$ cat config.mk
export PLATFORM = asap7
export DESIGN_NAME = pb_debounce_flat
export DESIGN_NICKNAME = d
export VERILOG_FILES = /design/src/rtl/rv32_io_pkg.sv /design/src/rtl/pb_debounce_if.sv /design/src/rtl/pb_debounce_cell.sv /design/src/rtl/pb_debounce.sv /design/src/flat_wrapper.sv
export SDC_FILE = /design/constraint.sdc
export NUM_CORES = 1
export LEC_CHECK = 0
export ABC_AREA = 1
export BUFFER_PORTS_ARGS = -buffer_cell BUFx2_ASAP7_75t_R
export CAP_MARGIN = 10
export CORE_ASPECT_RATIO = 0.7
export CORE_MARGIN = 2
export CORE_UTILIZATION = 55
export CORNER = TC
export DETAILED_ROUTE_END_ITERATION = 6
export MAX_ROUTING_LAYER = M5
export PLACE_DENSITY = 0.81
export RECOVER_POWER = 50
export SYNTH_ARGS = -nofsm -noshare
export SYNTH_HDL_FRONTEND = slang
export SYNTH_SLANG_ARGS = --single-unit
$ cat constraint.sdc
# times in ps, capacitances in fF
create_clock -name clk -period 510 [get_ports clk]
set_input_delay 25.5 -clock clk [delete_from_list [all_inputs] [get_ports clk]]
set_output_delay 25.5 -clock clk [all_outputs]
set_load 0.5 [all_outputs]
$ cat src/rtl/rv32_io_pkg.sv
// Shared definitions for the RV32 IO peripheral's pushbutton front end.
//   PB_COUNT            : number of board pushbuttons
//   PB_DEBOUNCE_DEFAULT : stable-sample count before a level change is accepted
//                         (10 ms at 50 MHz)
//   PB_ACTIVE_LOW       : 1 when a pressed button pulls its pin low
//   pb_state_e          : per-button debounce FSM state
package rv32_io_pkg;

    localparam int PB_COUNT            = 4;
    localparam int PB_DEBOUNCE_DEFAULT = 500000;
    localparam int PB_ACTIVE_LOW       = 1;

    typedef enum logic {
        PB_IDLE     = 1'b0,
        PB_COUNTING = 1'b1
    } pb_state_e;

endpackage : rv32_io_pkg

$ cat src/rtl/pb_debounce_if.sv
// Signal bundle between the board pushbutton pins / IO block and the debouncer.
//   pb_raw     : asynchronous raw button pins
//   sticky_clr : per-bit clear of pb_sticky
//   pb_level   : debounced level, 1 = pressed
//   pb_press   : one-cycle pulse on an accepted press
//   pb_release : one-cycle pulse on an accepted release
//   pb_sticky  : set by a press, held until cleared
// master = pins/IO side, slave = debouncer.
interface pb_debounce_if
    import rv32_io_pkg::*;
#(
    parameter int N_BUTTONS = PB_COUNT
);

    logic [N_BUTTONS-1:0] pb_raw;
    logic [N_BUTTONS-1:0] sticky_clr;
    logic [N_BUTTONS-1:0] pb_level;
    logic [N_BUTTONS-1:0] pb_press;
    logic [N_BUTTONS-1:0] pb_release;
    logic [N_BUTTONS-1:0] pb_sticky;

    modport master (
        output pb_raw,
        output sticky_clr,
        input  pb_level,
        input  pb_press,
        input  pb_release,
        input  pb_sticky
    );

    modport slave (
        input  pb_raw,
        input  sticky_clr,
        output pb_level,
        output pb_press,
        output pb_release,
        output pb_sticky
    );

endinterface : pb_debounce_if

$ cat src/rtl/pb_debounce_cell.sv
// One pushbutton: 2-flop synchroniser, polarity normalisation, debounce FSM
// with stability counter, registered press/release pulses and a sticky flag.
//   clk, reset  : system clock, synchronous active-high reset
//   pb_raw      : asynchronous raw pin
//   sticky_clr  : clears pb_sticky on the next edge (a same-edge press wins)
//   pb_level    : debounced level, 1 = pressed
//   pb_press    : high for the first cycle pb_level shows 1
//   pb_release  : high for the first cycle pb_level shows 0
//   pb_sticky   : set with pb_press, held until sticky_clr
module pb_debounce_cell
    import rv32_io_pkg::*;
#(
    parameter int DEBOUNCE_CYCLES = PB_DEBOUNCE_DEFAULT,
    parameter int ACTIVE_LOW      = PB_ACTIVE_LOW
) (
    input  logic clk,
    input  logic reset,
    input  logic pb_raw,
    input  logic sticky_clr,
    output logic pb_level,
    output logic pb_press,
    output logic pb_release,
    output logic pb_sticky
);

    // Counter only reaches DEBOUNCE_CYCLES-1, so this width never wraps.
    localparam int CNT_W = $clog2(DEBOUNCE_CYCLES + 1);
    localparam logic [CNT_W-1:0] CNT_ZERO = {CNT_W{1'b0}};
    localparam logic [CNT_W-1:0] CNT_ONE  = CNT_W'(1);
    localparam logic [CNT_W-1:0] CNT_LAST = CNT_W'(DEBOUNCE_CYCLES - 1);
    // Pin level of a released button; the synchroniser resets to it so
    // leaving reset never looks like an edge.
    localparam logic INACTIVE_LVL = (ACTIVE_LOW != 0) ? 1'b1 : 1'b0;

    logic             sync1_r;
    logic             sync2_r;
    pb_state_e        state_r;
    logic [CNT_W-1:0] cnt_r;

    logic act_s;
    logic differ_s;
    logic accept_s;

    // Normalised pressed level and acceptance decision for this edge.
    always_comb begin
        act_s    = sync2_r ^ INACTIVE_LVL;
        differ_s = (act_s != pb_level);
        accept_s = 1'b0;
        case (state_r)
            PB_IDLE: begin
                // A one-sample debounce accepts on the first differing sample.
                if (differ_s && (DEBOUNCE_CYCLES == 1)) begin
                    accept_s = 1'b1;
                end else begin
                    accept_s = 1'b0;
                end
            end
            PB_COUNTING: begin
                if (differ_s && (cnt_r == CNT_LAST)) begin
                    accept_s = 1'b1;
                end else begin
                    accept_s = 1'b0;
                end
            end
            default: begin
                accept_s = 1'b0;
            end
        endcase
    end

    // Synchroniser, debounce FSM, counter and registered outputs.
    always_ff @(posedge clk) begin
        if (reset) begin
            sync1_r    <= INACTIVE_LVL;
            sync2_r    <= INACTIVE_LVL;
            state_r    <= PB_IDLE;
            cnt_r      <= CNT_ZERO;
            pb_level   <= 1'b0;
            pb_press   <= 1'b0;
            pb_release <= 1'b0;
            pb_sticky  <= 1'b0;
        end else begin
            sync1_r <= pb_raw;
            sync2_r <= sync1_r;

            if (accept_s) begin
                pb_level   <= act_s;
                pb_press   <= act_s;
                pb_release <= ~act_s;
                cnt_r      <= CNT_ZERO;
                state_r    <= PB_IDLE;
            end else begin
                pb_press   <= 1'b0;
                pb_release <= 1'b0;
                case (state_r)
                    PB_IDLE: begin
                        if (differ_s) begin
                            state_r <= PB_COUNTING;
                            cnt_r   <= CNT_ONE;
                        end else begin
                            cnt_r   <= CNT_ZERO;
                        end
                    end
                    PB_COUNTING: begin
                        if (differ_s) begin
                            cnt_r   <= cnt_r + CNT_ONE;
                        end else begin
                            // Input fell back before it was stable long enough.
                            state_r <= PB_IDLE;
                            cnt_r   <= CNT_ZERO;
                        end
                    end
                    default: begin
                        state_r <= PB_IDLE;
                        cnt_r   <= CNT_ZERO;
                    end
                endcase
            end

            // A press on the clearing edge takes priority so it is not lost.
            if (accept_s && act_s) begin
                pb_sticky <= 1'b1;
            end else if (sticky_clr) begin
                pb_sticky <= 1'b0;
            end else begin
                pb_sticky <= pb_sticky;
            end
        end
    end

endmodule : pb_debounce_cell

$ cat src/rtl/pb_debounce.sv
// Pushbutton conditioner between the board pins and the RV32 IO block: one
// independent debounce cell per button.
//   clk, reset : system clock, synchronous active-high reset
//   bus        : pb_debounce_if slave (pb_raw, sticky_clr in; pb_level,
//                pb_press, pb_release, pb_sticky out)
module pb_debounce
    import rv32_io_pkg::*;
#(
    parameter int N_BUTTONS       = PB_COUNT,
    parameter int DEBOUNCE_CYCLES = PB_DEBOUNCE_DEFAULT,
    parameter int ACTIVE_LOW      = PB_ACTIVE_LOW
) (
    input logic          clk,
    input logic          reset,
    pb_debounce_if.slave bus
);

    if (DEBOUNCE_CYCLES < 1) begin : g_bad_debounce
        $error("pb_debounce: DEBOUNCE_CYCLES must be >= 1");
    end

    logic [N_BUTTONS-1:0] level_s;
    logic [N_BUTTONS-1:0] press_s;
    logic [N_BUTTONS-1:0] release_s;
    logic [N_BUTTONS-1:0] sticky_s;

    for (genvar g = 0; g < N_BUTTONS; g++) begin : g_cell
        pb_debounce_cell #(
            .DEBOUNCE_CYCLES (DEBOUNCE_CYCLES),
            .ACTIVE_LOW      (ACTIVE_LOW)
        ) u_cell (
            .clk        (clk),
            .reset      (reset),
            .pb_raw     (bus.pb_raw[g]),
            .sticky_clr (bus.sticky_clr[g]),
            .pb_level   (level_s[g]),
            .pb_press   (press_s[g]),
            .pb_release (release_s[g]),
            .pb_sticky  (sticky_s[g])
        );
    end

    assign bus.pb_level   = level_s;
    assign bus.pb_press   = press_s;
    assign bus.pb_release = release_s;
    assign bus.pb_sticky  = sticky_s;

endmodule : pb_debounce

$ cat src/flat_wrapper.sv
// flat-port wrapper written by rule: the top's interface ports become plain ports
module pb_debounce_flat import rv32_io_pkg::*;
#(
    parameter int N_BUTTONS       = PB_COUNT,
    parameter int DEBOUNCE_CYCLES = PB_DEBOUNCE_DEFAULT,
    parameter int ACTIVE_LOW      = PB_ACTIVE_LOW
)
  (clk, reset, bus_pb_raw, bus_sticky_clr, bus_pb_level, bus_pb_press, bus_pb_release, bus_pb_sticky);
  pb_debounce_if #(.N_BUTTONS(N_BUTTONS)) bus_i ();
  input logic clk;
  input logic reset;
  input wire logic [$bits(bus_i.pb_raw)-1:0] bus_pb_raw;
  input wire logic [$bits(bus_i.sticky_clr)-1:0] bus_sticky_clr;
  output wire logic [$bits(bus_i.pb_level)-1:0] bus_pb_level;
  output wire logic [$bits(bus_i.pb_press)-1:0] bus_pb_press;
  output wire logic [$bits(bus_i.pb_release)-1:0] bus_pb_release;
  output wire logic [$bits(bus_i.pb_sticky)-1:0] bus_pb_sticky;
  assign bus_i.pb_raw = bus_pb_raw;
  assign bus_i.sticky_clr = bus_sticky_clr;
  assign bus_pb_level = bus_i.pb_level;
  assign bus_pb_press = bus_i.pb_press;
  assign bus_pb_release = bus_i.pb_release;
  assign bus_pb_sticky = bus_i.pb_sticky;
  pb_debounce #(.N_BUTTONS(N_BUTTONS), .DEBOUNCE_CYCLES(DEBOUNCE_CYCLES), .ACTIVE_LOW(ACTIVE_LOW)) u_core (.clk(clk), .reset(reset), .bus(bus_i));
endmodule
==> key figures, run 1 <==
Outcome
  • Status: finished, final reports clean

Final layout
  • Antenna fix cells: 0
  • Commonest cells after routing, fill and taps aside: NOR2x1, DFFHQNx1, INVx1
  • Reg area: 30.3 um^2
  • Area occupied by multi-input gates: 42.1 um^2
  • Most common cell after layout, fill and taps aside: NOR2x1
  • Final-stage net count: 632
  • Synthesis-to-finish area growth: 6.02%
  • Final core utilization: 60.3%
  • Ratio of cells with drive above 1 in the final layout: 23.9%
  • Fillers: 705
  • Final instance area: 82.9 um^2

Routing
  • Routed wire length: 1.04 mm
  • WL M2: 458 um
  • Uppermost layer routed: M5
  • M4 wire length: 42 um
  • WL M3: 509 um
  • DR iter-0 viols: 67
  • Vias: 4194
  • Drt drc: 0
  • Vias per cell: 6.00
  • 1st-pass router iterations: 3
  • WL per Instance: 1.48 um
  • Antenna viol nets, final: 0

Clocking
  • Total CTS buffers: 9
  • Clock root buffer master: BUFx4
  • Post-CTS Resized: 0
  • Clk sinks: 104
  • Clock Latency Late Sink: 66 ps
  • H-tree depth: 3
  • Worst-case clock buffer depth: 2
  • Postcts setup bufs: 0
  • CTS tree: built
  • Clock transition at path regs: 29 ps

Place
  • DP HPWL: 809 um
  • Final GP Congestion: 0.597
  • Port bufs: 25
  • Placed cell areas: 79.9 um^2
  • Post-place setup slack: 232 ps

Power
  • P_leak: 68.8 nW
  • Pwr dens: 4840 nW/um^2
  • Peak supply drop: 2030 uV
  • Power, Total: 0.000401 W

Floorplanning
  • I/O pin count: 26
  • Chip width: 18.3 um
  • Initial core utilization: 56.9%
  • Die Y: 14.0 um
  • Core Box Area: 138 um^2
  • Rows: 36
  • Full die area: 255 um^2

Worst setup path
  • Critical Path Fanout Max: 18
  • CP max-delay cell: NAND2x1
  • Crit-path max cell delay: 79 ps
  • CP Launch Type: register
  • R2R depth: 6
  • Cell Chain, Critical Path: NOR2x2 -> NAND2x1 -> NOR3x2 -> AOI21x1 -> NAND2x1 -> AOI21x1
  • Worst Path Arrival: 383 ps
  • CP required: 563 ps
  • WS Path Type: register to register
  • Crit. End Element: register

Flow run
  • Max cap viols: 0

STA
  • Final hold vios: 0
  • Fmax: 3030 MHz
  • Skew final: 4.60 ps
  • Crit share post-route: 64.6%
  • Slew of the pin with the lowest slew margin: 206 ps
  • Setup tns final: 0 ps
  • Unrepaired setup endpoints after global routing: no
  • Slew headroom: 35.5%
  • Setup violators final: 0
  • Fin worst setup slack: 180 ps
  • Final min period: 330 ps
  • Final Max Slew Viols: 0

Hold path
  • Worst hold path type: primary input to register
  • Hold path depth: 2

Yosys
  • Post-synthesis cell area: 78.2 um^2
  • Yosys warnings: 1
  • Mean Syn Cell Area: 0.132 um^2
  • Register bit count reported by yosys: 104
  • Post-Synthesis Cells: 592
  • Post-Syn Nets: 602
  • Post-synth cell types: 27
  • Seq/Total Area, Yosys: 38.8%

Global routing
  • First-pass GRT wire length: 1.79 mm
  • Pin count of the biggest net entering global routing: 19
  • Total gr overflow: 0
  • Vias in the first global route: 4189
  • GRT Overall Usage: 6.76%
metal layers:
metal / GRT usage [%] / up-vias
M7: - / -
M6: - / 0
M5: 1.48 / 0
M4: 1.68 / 28
M3: 10.7 / 108
M2: 11.3 / 2225
M1: - / 1833
final timing paths:
path	slack (ps)	to	start
max	180	u_core.g_cell[2].u_cell.cnt_r[17]	u_core.g_cell[2].u_cell.cnt_r[0]
min	8	u_core.g_cell[3].u_cell.sync1_r	reset
max reg2reg	180	u_core.g_cell[2].u_cell.cnt_r[17]	u_core.g_cell[2].u_cell.cnt_r[0]
min reg2reg	44	u_core.g_cell[2].u_cell.sync2_r	u_core.g_cell[2].u_cell.sync1_r
Yosys cell counts:
master / count / share of area, %
INVx2: 1 / 0.075
NAND3x2: 1 / 0.37
XNOR2x2: 19 / 3.9
NAND3x1: 20 / 4.1
XOR2x2: 32 / 6.6
AO21x1: 5 / 0.56
BUFx2: 17 / 1.6
OAI22x1: 1 / 0.19
AND3x1: 4 / 0.45
AND2x2: 23 / 2.6
DFFHQNx1: 104 / 39
BUFx12f: 2 / 0.67
OAI21x1: 27 / 4.0
OR4x1: 2 / 0.26
OR2x2: 6 / 0.67
NOR3x1: 9 / 1.8
NAND2x2: 7 / 1.3
INVx1: 76 / 4.2
NOR3x2: 1 / 0.37
NOR2x1: 143 / 16
XNOR2x1: 1 / 0.22
OA21x2: 2 / 0.26
BUFx6f: 3 / 0.56
OR3x1: 9 / 1.0
AOI21x1: 12 / 1.8
NOR2x2: 5 / 0.93
NAND2x1: 60 / 6.7
kinds of logic (layout without fill, tap and decap cells):
kind of cell    count (synthesis)  after routing  synth area share (%)
simple gates                  290            290                  36.6
xor+xnor                       52             52                  10.7
flops                         104            104                  38.8
buf+inv                        99            134                  7.14
compound gates                 47             47                  6.82
metrics by stage:
stage                     cells  hold slack, ps
final                       699            7.51
after detailed placement    667            46.7
after floorplan             592            35.6
after global routing        699            3.66
after CTS                   699            5.48
after global placement      667            46.1
registers in the layout (all words and copies together) (netlist names):
signal	flops
u_core.g_cell.u_cell.cnt_r	76
u_core.g_cell.u_cell.pb_level	4
u_core.g_cell.u_cell.pb_press	4
u_core.g_cell.u_cell.pb_release	4
u_core.g_cell.u_cell.pb_sticky	4
u_core.g_cell.u_cell.state_r	4
u_core.g_cell.u_cell.sync1_r	4
u_core.g_cell.u_cell.sync2_r	4
report_power, final:
group / total [W] / internal (W) / switching [W]
Clock: 0.000150 / 0.0000708 / 0.0000789
Combinational: 0.00000938 / 0.00000447 / 0.00000487
Sequential: 0.000242 / 0.000241 / 0.00000139
worst max-delay path, delay by kind of cell, from the launching register on:
family / cells / cell delay, ps
simple gates: 4 / 187
flops: 1 / 71
compound gates: 2 / 57
repair_timing:
action | in CTS | in global routing
hold buffers | 16 | 0
setup endpoints to repair | 0 | 0
endpoints found under the hold margin | 8 | 0
final cells by class:
| cell class | count | share of cell area [%] |
|---|---|---|
| Sequential cell | 104 | 36.6 |
| Timing Repair Buffer | 41 | 3.60 |
| Clock buffer | 14 | 2.25 |
| Inverter | 77 | 4.08 |
| Clock inverter | 2 | 0.229 |
| Tap cell | 72 | 2.53 |
| Multi-Input combinational cell | 389 | 50.7 |
Note: power is estimated with default switching activity, not from simulation.
==> run 2: changes to the inputs <==
--- a/config.mk
+++ b/config.mk
@@ -14,7 +14,7 @@
 export CORNER = TC
 export DETAILED_ROUTE_END_ITERATION = 6
 export MAX_ROUTING_LAYER = M5
-export PLACE_DENSITY = 0.81
+export PLACE_DENSITY = 0.83
 export RECOVER_POWER = 50
 export SYNTH_ARGS = -nofsm -noshare
 export SYNTH_HDL_FRONTEND = slang
==> constraint.sdc (replaced) <==
# times in ps, capacitances in fF
create_clock -name clk -period 270 [get_ports clk]
set_input_delay 13.5 -clock clk [delete_from_list [all_inputs] [get_ports clk]]
set_output_delay 13.5 -clock clk [all_outputs]
set_load 0.5 [all_outputs]
==> run 2 against run 1 <==
Compared with the run above:
- register-to-register slack worse by 170 ps
- combinational power is 120% higher
- clock skew is 0.67 ps higher
- final area is 6.1% higher
- clock power is 110% higher
- power is 96% higher
- hold slack better by 1.5 ps
==> key figures, run 2 (same netlist as run 1, synthesis figures left out) <==
Routing
  • Drt drc: 0 (unchanged)
  • WL M2: 468 um (was 458 um)
  • Vias per cell: 6.00 (unchanged)
  • Routed wire length: 1.10 mm (was 1.04 mm)
  • M4 wire length: 45 um (was 42 um)
  • WL per Instance: 1.49 um (was 1.48 um)
  • 1st-pass router iterations: 3 (unchanged)
  • WL M3: 564 um (was 509 um)
  • Antenna viol nets, final: 0 (unchanged)
  • Uppermost layer routed: M5 (unchanged)
  • Vias: 4446 (was 4194)
  • DR iter-0 viols: 76 (was 67)

Power
  • Peak supply drop: 3810 uV (was 2030 uV)
  • Pwr dens: 8920 nW/um^2 (was 4840 nW/um^2)
  • P_leak: 78.4 nW (was 68.8 nW)

Global routing
  • Total gr overflow: 0 (unchanged)
  • GRT Overall Usage: 6.94% (was 6.76%)
  • Vias in the first global route: 4356 (was 4189)
  • First-pass GRT wire length: 1.85 mm (was 1.79 mm)
  • Pin count of the biggest net entering global routing: 19 (unchanged)

Clocking
  • CTS tree: built (unchanged)
  • Worst-case clock buffer depth: 2 (unchanged)
  • Clock Latency Late Sink: 68 ps (was 66 ps)
  • Clock root buffer master: BUFx4 (unchanged)
  • Clock transition at path regs: 32 ps (was 29 ps)
  • Total CTS buffers: 9 (unchanged)
  • Clk sinks: 104 (unchanged)
  • H-tree depth: 3 (unchanged)

STA
  • Final Max Slew Viols: 0 (unchanged)
  • Hold Slack: 8.99 ps (was 7.51 ps)
  • Crit share post-route: 96.6% (was 64.6%)
  • Fmax: 3830 MHz (was 3030 MHz)
  • Final hold vios: 0 (unchanged)
  • Slew of the pin with the lowest slew margin: 112 ps (was 206 ps)
  • Fin worst setup slack: 9.20 ps (was 180 ps)
  • Skew final: 5.27 ps (was 4.60 ps)
  • Final min period: 261 ps (was 330 ps)
  • Slew headroom: 64.9% (was 35.5%)
  • Setup tns final: 0 ps (unchanged)
  • Setup violators final: 0 (unchanged)

Place
  • Placed cell areas: 81.6 um^2 (was 79.9 um^2)
  • DP HPWL: 817 um (was 809 um)
  • Port bufs: 25 (unchanged)
  • Post-place setup slack: 0.106 ps (was 232 ps)
  • Final GP Congestion: 0.604 (was 0.597)

Worst setup path
  • WP buf/inv: 0 (unchanged)
  • CP max-delay cell: DFFHQNx1 (was NAND2x1)
  • CP required: 329 ps (was 563 ps)
  • CP Launch Type: register (unchanged)
  • CP top delay family: simple AND/OR/NAND/NOR gates (unchanged)
  • Crit-path max cell delay: 66 ps (was 79 ps)
  • Worst Path Arrival: 319 ps (was 383 ps)
  • Critical Path Fanout Max: 6 (was 18)
  • Top cell by count, worst path: NOR2x1
  • Cell Chain, Critical Path: NOR2x1 -> NAND2x2 -> NOR2x2 -> NAND2x1 -> NOR2x1 -> XOR2x2 -> NOR2x1 (was NOR2x2 -> NAND2x1 -> NOR3x2 -> AOI21x1 -> NAND2x1 -> AOI21x1)
  • Crit. End Element: register (unchanged)
  • WS Path Type: register to register (unchanged)

Final layout
  • Fillers: 627 (was 705)
  • Area occupied by multi-input gates: 42.6 um^2 (was 42.1 um^2)
  • Max reg flops: 76 (unchanged)
  • Synthesis-to-finish area growth: 12.5% (was 6.02%)
  • Reg area: 30.3 um^2 (unchanged)
  • Largest Register: u_core.g_cell.u_cell.cnt_r (unchanged)
  • Final-stage net count: 674 (was 632)
  • Commonest cells after routing, fill and taps aside: NOR2x1, DFFHQNx1, INVx1 (unchanged)
  • Final instance area: 88.0 um^2 (was 82.9 um^2)
  • Antenna fix cells: 0 (unchanged)
  • Most common cell after layout, fill and taps aside: NOR2x1 (unchanged)
  • Ratio of cells with drive above 1 in the final layout: 29.7% (was 23.9%)

Floorplanning
  • Rows: 36 (unchanged)
  • Full die area: 255 um^2 (unchanged)
  • Core Box Area: 138 um^2 (unchanged)
  • I/O pin count: 26 (unchanged)
  • Die Y: 14.0 um (unchanged)
  • Chip width: 18.3 um (unchanged)
  • Initial core utilization: 56.9% (unchanged)

Hold path
  • Worst hold path type: primary input to register (unchanged)

Outcome
  • Status: finished, final reports clean (unchanged)

Flow run
  • Max cap viols: 0 (unchanged)
run 2: cell count changes in the layout (fill, tap and decap cells not counted), sizes merged:
cell     before  now
INV          79   80
BUF          55   94
CKINVDC       0    2
run 2: timing repair:
action	in CTS	in global routing
hold endpoints to repair	8	0
setup endpoints to repair	7	52
hold buffers	24	0
gates resized for setup	0	4
setup buffers	0	15
pin swaps	2	5
run 2: worst register-to-register path, stage by stage, from the launching register on:
cell and delay [ps]:
DFFHQNx1 66, NOR2x1 27, NAND2x2 30, NOR2x2 32
NAND2x1 37, NOR2x1 19, XOR2x2 30, NOR2x1 11
run 2: per-stage QoR:
stage	std cells	total power, W	util [%]
floorplan	592	0.000488	-
global placement	686	0.000492	59.3
detailed placement	686	0.000492	59.3
CTS	726	0.000789	62.6
global route	741	0.000802	64.0
finish	741	0.000785	64.0
run 2: path summary, 6_finish.rpt:
path                                    start                                end  slack (ps)  cells after the start
max reg2reg  u_core.g_cell[0].u_cell.cnt_r[1]  u_core.g_cell[0].u_cell.cnt_r[10]           9                      7
min                                     reset    u_core.g_cell[0].u_cell.sync1_r           9                      3
max          u_core.g_cell[0].u_cell.cnt_r[1]  u_core.g_cell[0].u_cell.cnt_r[10]           9                      7
min reg2reg   u_core.g_cell[2].u_cell.sync1_r    u_core.g_cell[2].u_cell.sync2_r          44                      1
run 2: power breakdown:
| part | internal, W | switching (W) | leakage [nW] |
|---|---|---|---|
| logic | 0.0000103 | 0.0000103 | 52.5 |
| clock network | 0.000145 | 0.000163 | 3.07 |
| registers | 0.000454 | 0.00000238 | 22.8 |
run 2: area by class of cell:
| cell class | instances | share of cell area [%] |
|---|---|---|
| flip-flops and latches | 104 | 34.5 |
| inverters | 77 | 3.84 |
| well taps | 72 | 2.39 |
| clock buffers | 11 | 2.04 |
| multi-input cells | 389 | 48.5 |
| clock inverters | 5 | 1.01 |
| repair buffers | 83 | 7.79 |
run 2: per-layer routing:
layer | track usage [%] | up-vias
M7 | - | -
M6 | - | 0
M5 | 1.30 | 0
M4 | 1.52 | 25
M3 | 11.2 | 106
M2 | 11.7 | 2401
M1 | - | 1914
==> run 3: changes to the inputs <==
--- a/config.mk
+++ b/config.mk
@@ -8,7 +8,7 @@
 export ABC_AREA = 1
 export BUFFER_PORTS_ARGS = -buffer_cell BUFx2_ASAP7_75t_R
 export CAP_MARGIN = 10
-export CORE_ASPECT_RATIO = 0.7
+export CORE_ASPECT_RATIO = 1.2
 export CORE_MARGIN = 2
 export CORE_UTILIZATION = 55
 export CORNER = TC
==> run 3 against run 2 <==
Compared with the run above:
- setup slack gained 1.4 ps
- non-clock buffer count is the same
- register-to-register slack is essentially flat
- largest power group unchanged
==> key figures, run 3 (same netlist as run 1, synthesis figures left out) <==
STA
  • Slew of the pin with the lowest slew margin: 106 ps (was 112 ps)
  • Setup violators final: 0 (unchanged)
  • Crit share post-route: 96.1% (was 96.6%)
  • Setup tns final: 0 ps (unchanged)
  • Fin worst setup slack: 10.6 ps (was 9.20 ps)
  • Slew headroom: 67.0% (was 64.9%)
  • Final min period: 259 ps (was 261 ps)
  • Fmax: 3860 MHz (was 3830 MHz)
  • Final Max Slew Viols: 0 (unchanged)
  • Hold Slack: 10.0 ps (was 8.99 ps)
  • Skew final: 4.71 ps (was 5.27 ps)
  • Final hold vios: 0 (unchanged)

Final layout
  • Most common cell after layout, fill and taps aside: NOR2x1 (unchanged)
  • Final-stage net count: 674 (unchanged)
  • Ratio of cells with drive above 1 in the final layout: 29.3% (was 29.7%)
  • Layout Cells excl Fill: 762 (was 741)
  • Synthesis-to-finish area growth: 11.6% (was 12.5%)
  • Largest Register: u_core.g_cell.u_cell.cnt_r (unchanged)
  • Max reg flops: 76 (unchanged)
  • Antenna fix cells: 0 (unchanged)
  • Commonest cells after routing, fill and taps aside: NOR2x1, DFFHQNx1, INVx1 (unchanged)

Floorplanning
  • Rows: 47 (was 36)
  • Full die area: 254 um^2 (was 255 um^2)
  • Die Y: 17.1 um (was 14.0 um)
  • Initial core utilization: 57.1% (was 56.9%)
  • Core Box Area: 137 um^2 (was 138 um^2)
  • Chip width: 14.9 um (was 18.3 um)
  • I/O pin count: 26 (unchanged)

Worst setup path
  • CP Launch Type: register (unchanged)
  • CP max-delay cell: DFFHQNx1 (unchanged)
  • Crit-path max cell delay: 66 ps (about the same)
  • WS Path Type: register to register (unchanged)
  • Worst Path Arrival: 317 ps (was 319 ps)
  • Critical Path Fanout Max: 6 (unchanged)
  • Crit. End Element: register (unchanged)
  • Cell Chain, Critical Path: NOR2x1 -> NAND2x2 -> NOR2x2 -> NAND3x1 -> INVx1 -> NAND2x1 -> NAND2x1 -> NOR2x1 (was NOR2x1 -> NAND2x2 -> NOR2x2 -> NAND2x1 -> NOR2x1 -> XOR2x2 -> NOR2x1)
  • CP required: 327 ps (was 329 ps)

Clocking
  • Clock Latency Late Sink: 66 ps (was 68 ps)
  • Clock root buffer master: BUFx4 (unchanged)
  • Clk sinks: 104 (unchanged)
  • H-tree depth: 3 (unchanged)
  • Total CTS buffers: 9 (unchanged)
  • CTS tree: built (unchanged)
  • Clock transition at path regs: 30 ps (was 32 ps)
  • Worst-case clock buffer depth: 2 (unchanged)

Power
  • Peak supply drop: 4140 uV (was 3810 uV)
  • P_leak: 77.2 nW (was 78.4 nW)
  • Pwr dens: 8280 nW/um^2 (was 8920 nW/um^2)

Place
  • Final GP Congestion: 0.560 (was 0.604)
  • Post-place setup slack: 3.17 ps (was 0.106 ps)
  • Port bufs: 25 (unchanged)
  • DP HPWL: 801 um (was 817 um)
  • Placed instance count: 708 (was 686)

Flow run
  • Max cap viols: 0 (unchanged)

Global routing
  • Vias in the first global route: 4369 (was 4356)
  • Pin count of the biggest net entering global routing: 19 (unchanged)
  • First-pass GRT wire length: 1.82 mm (was 1.85 mm)
  • Total gr overflow: 0 (unchanged)
  • GRT Overall Usage: 6.83% (was 6.94%)

Outcome
  • Status: finished, final reports clean (unchanged)

Routing
  • DR iter-0 viols: 39 (was 76)
  • WL per Instance: 1.41 um (was 1.49 um)
  • Vias: 4391 (was 4446)
  • Vias per cell: 5.76 (was 6.00)
  • Drt drc: 0 (unchanged)
  • Antenna viol nets, final: 0 (unchanged)
  • 1st-pass router iterations: 2 (was 3)
  • Routed wire length: 1.07 mm (was 1.10 mm)

Hold path
  • Worst hold path type: primary input to register (unchanged)
[run 3: changes by cell type in the layout (fill, tap and decap cells not counted)]
cell          previous run  this run
BUFx24                   2         0
BUFx4f                   0         2
CKINVDCx5p33             2         0
BUFx10                   0         1
BUFx3                   25        26
BUFx6f                   6         5
INVx3                    2         1
INVx6                    0         1
NAND3x1                 18        19
NAND3x2                  3         2
NOR2x1                 142       143
NOR2x2                   6         5
[run 3: routing by layer]
| metal | vias to the layer above | track usage, % | wire, um |
|---|---|---|---|
| M7 | - | - | 0 |
| M6 | 0 | - | 0 |
| M5 | 0 | 1.26 | 18 |
| M4 | 20 | 1.70 | 49 |
| M3 | 95 | 11.9 | 581 |
| M2 | 2362 | 10.4 | 422 |
| M1 | 1914 | - | - |
[run 3: area by class of cell]
| cell class | count | area, um^2 |
|---|---|---|
| fillers | 687 | 49.7 |
| multi-input cells | 389 | 42.4 |
| flip-flops and latches | 104 | 30.3 |
| repair buffers | 83 | 6.79 |
| inverters | 77 | 3.38 |
| well taps | 94 | 2.74 |
| clock buffers | 12 | 1.36 |
| clock inverters | 3 | 0.292 |
[run 3: final timing paths]
check	startpoint	end	slack, ps	cells past startpoint
worst min register to register	u_core.g_cell[2].u_cell.sync1_r	u_core.g_cell[2].u_cell.sync2_r	42	1
worst max-delay path	u_core.g_cell[0].u_cell.cnt_r[1]	u_core.g_cell[0].u_cell.cnt_r[17]	11	8
worst max register to register	u_core.g_cell[0].u_cell.cnt_r[1]	u_core.g_cell[0].u_cell.cnt_r[17]	11	8
worst min-delay path	bus_sticky_clr[3]	u_core.g_cell[3].u_cell.pb_sticky	10	6
[run 3: timing repair]
item,CTS,global route
resized for setup,0,1
endpoints found under the hold margin,8,0
setup buffers,0,15
hold buffers,24,0
setup endpoints to repair,0,53
[run 3: stage by stage]
stage	util (%)	area (um^2)	total power, W
6_report	63.7	87.3	0.000723
5_1_grt	63.7	87.3	0.000741
4_1_cts	62.5	85.6	0.000726
3_5_place_dp	60.0	82.2	0.000492
3_3_place_gp	60.0	82.2	0.000492
2_1_floorplan	-	78.2	0.000488
[run 3: power by group]
part           switching, W   total, W  internal, W
Sequential       0.00000227   0.000457     0.000454
Combinational     0.0000102  0.0000202    0.0000100
Clock              0.000151   0.000247    0.0000960
Total              0.000163   0.000723     0.000560
[run 3: worst max-delay path: cells and delay by family (launching register included)]
family / cells / cell delay (ps)
and+or+nand+nor: 7 / 159
DFF: 1 / 66
buffers and inverters: 1 / 23
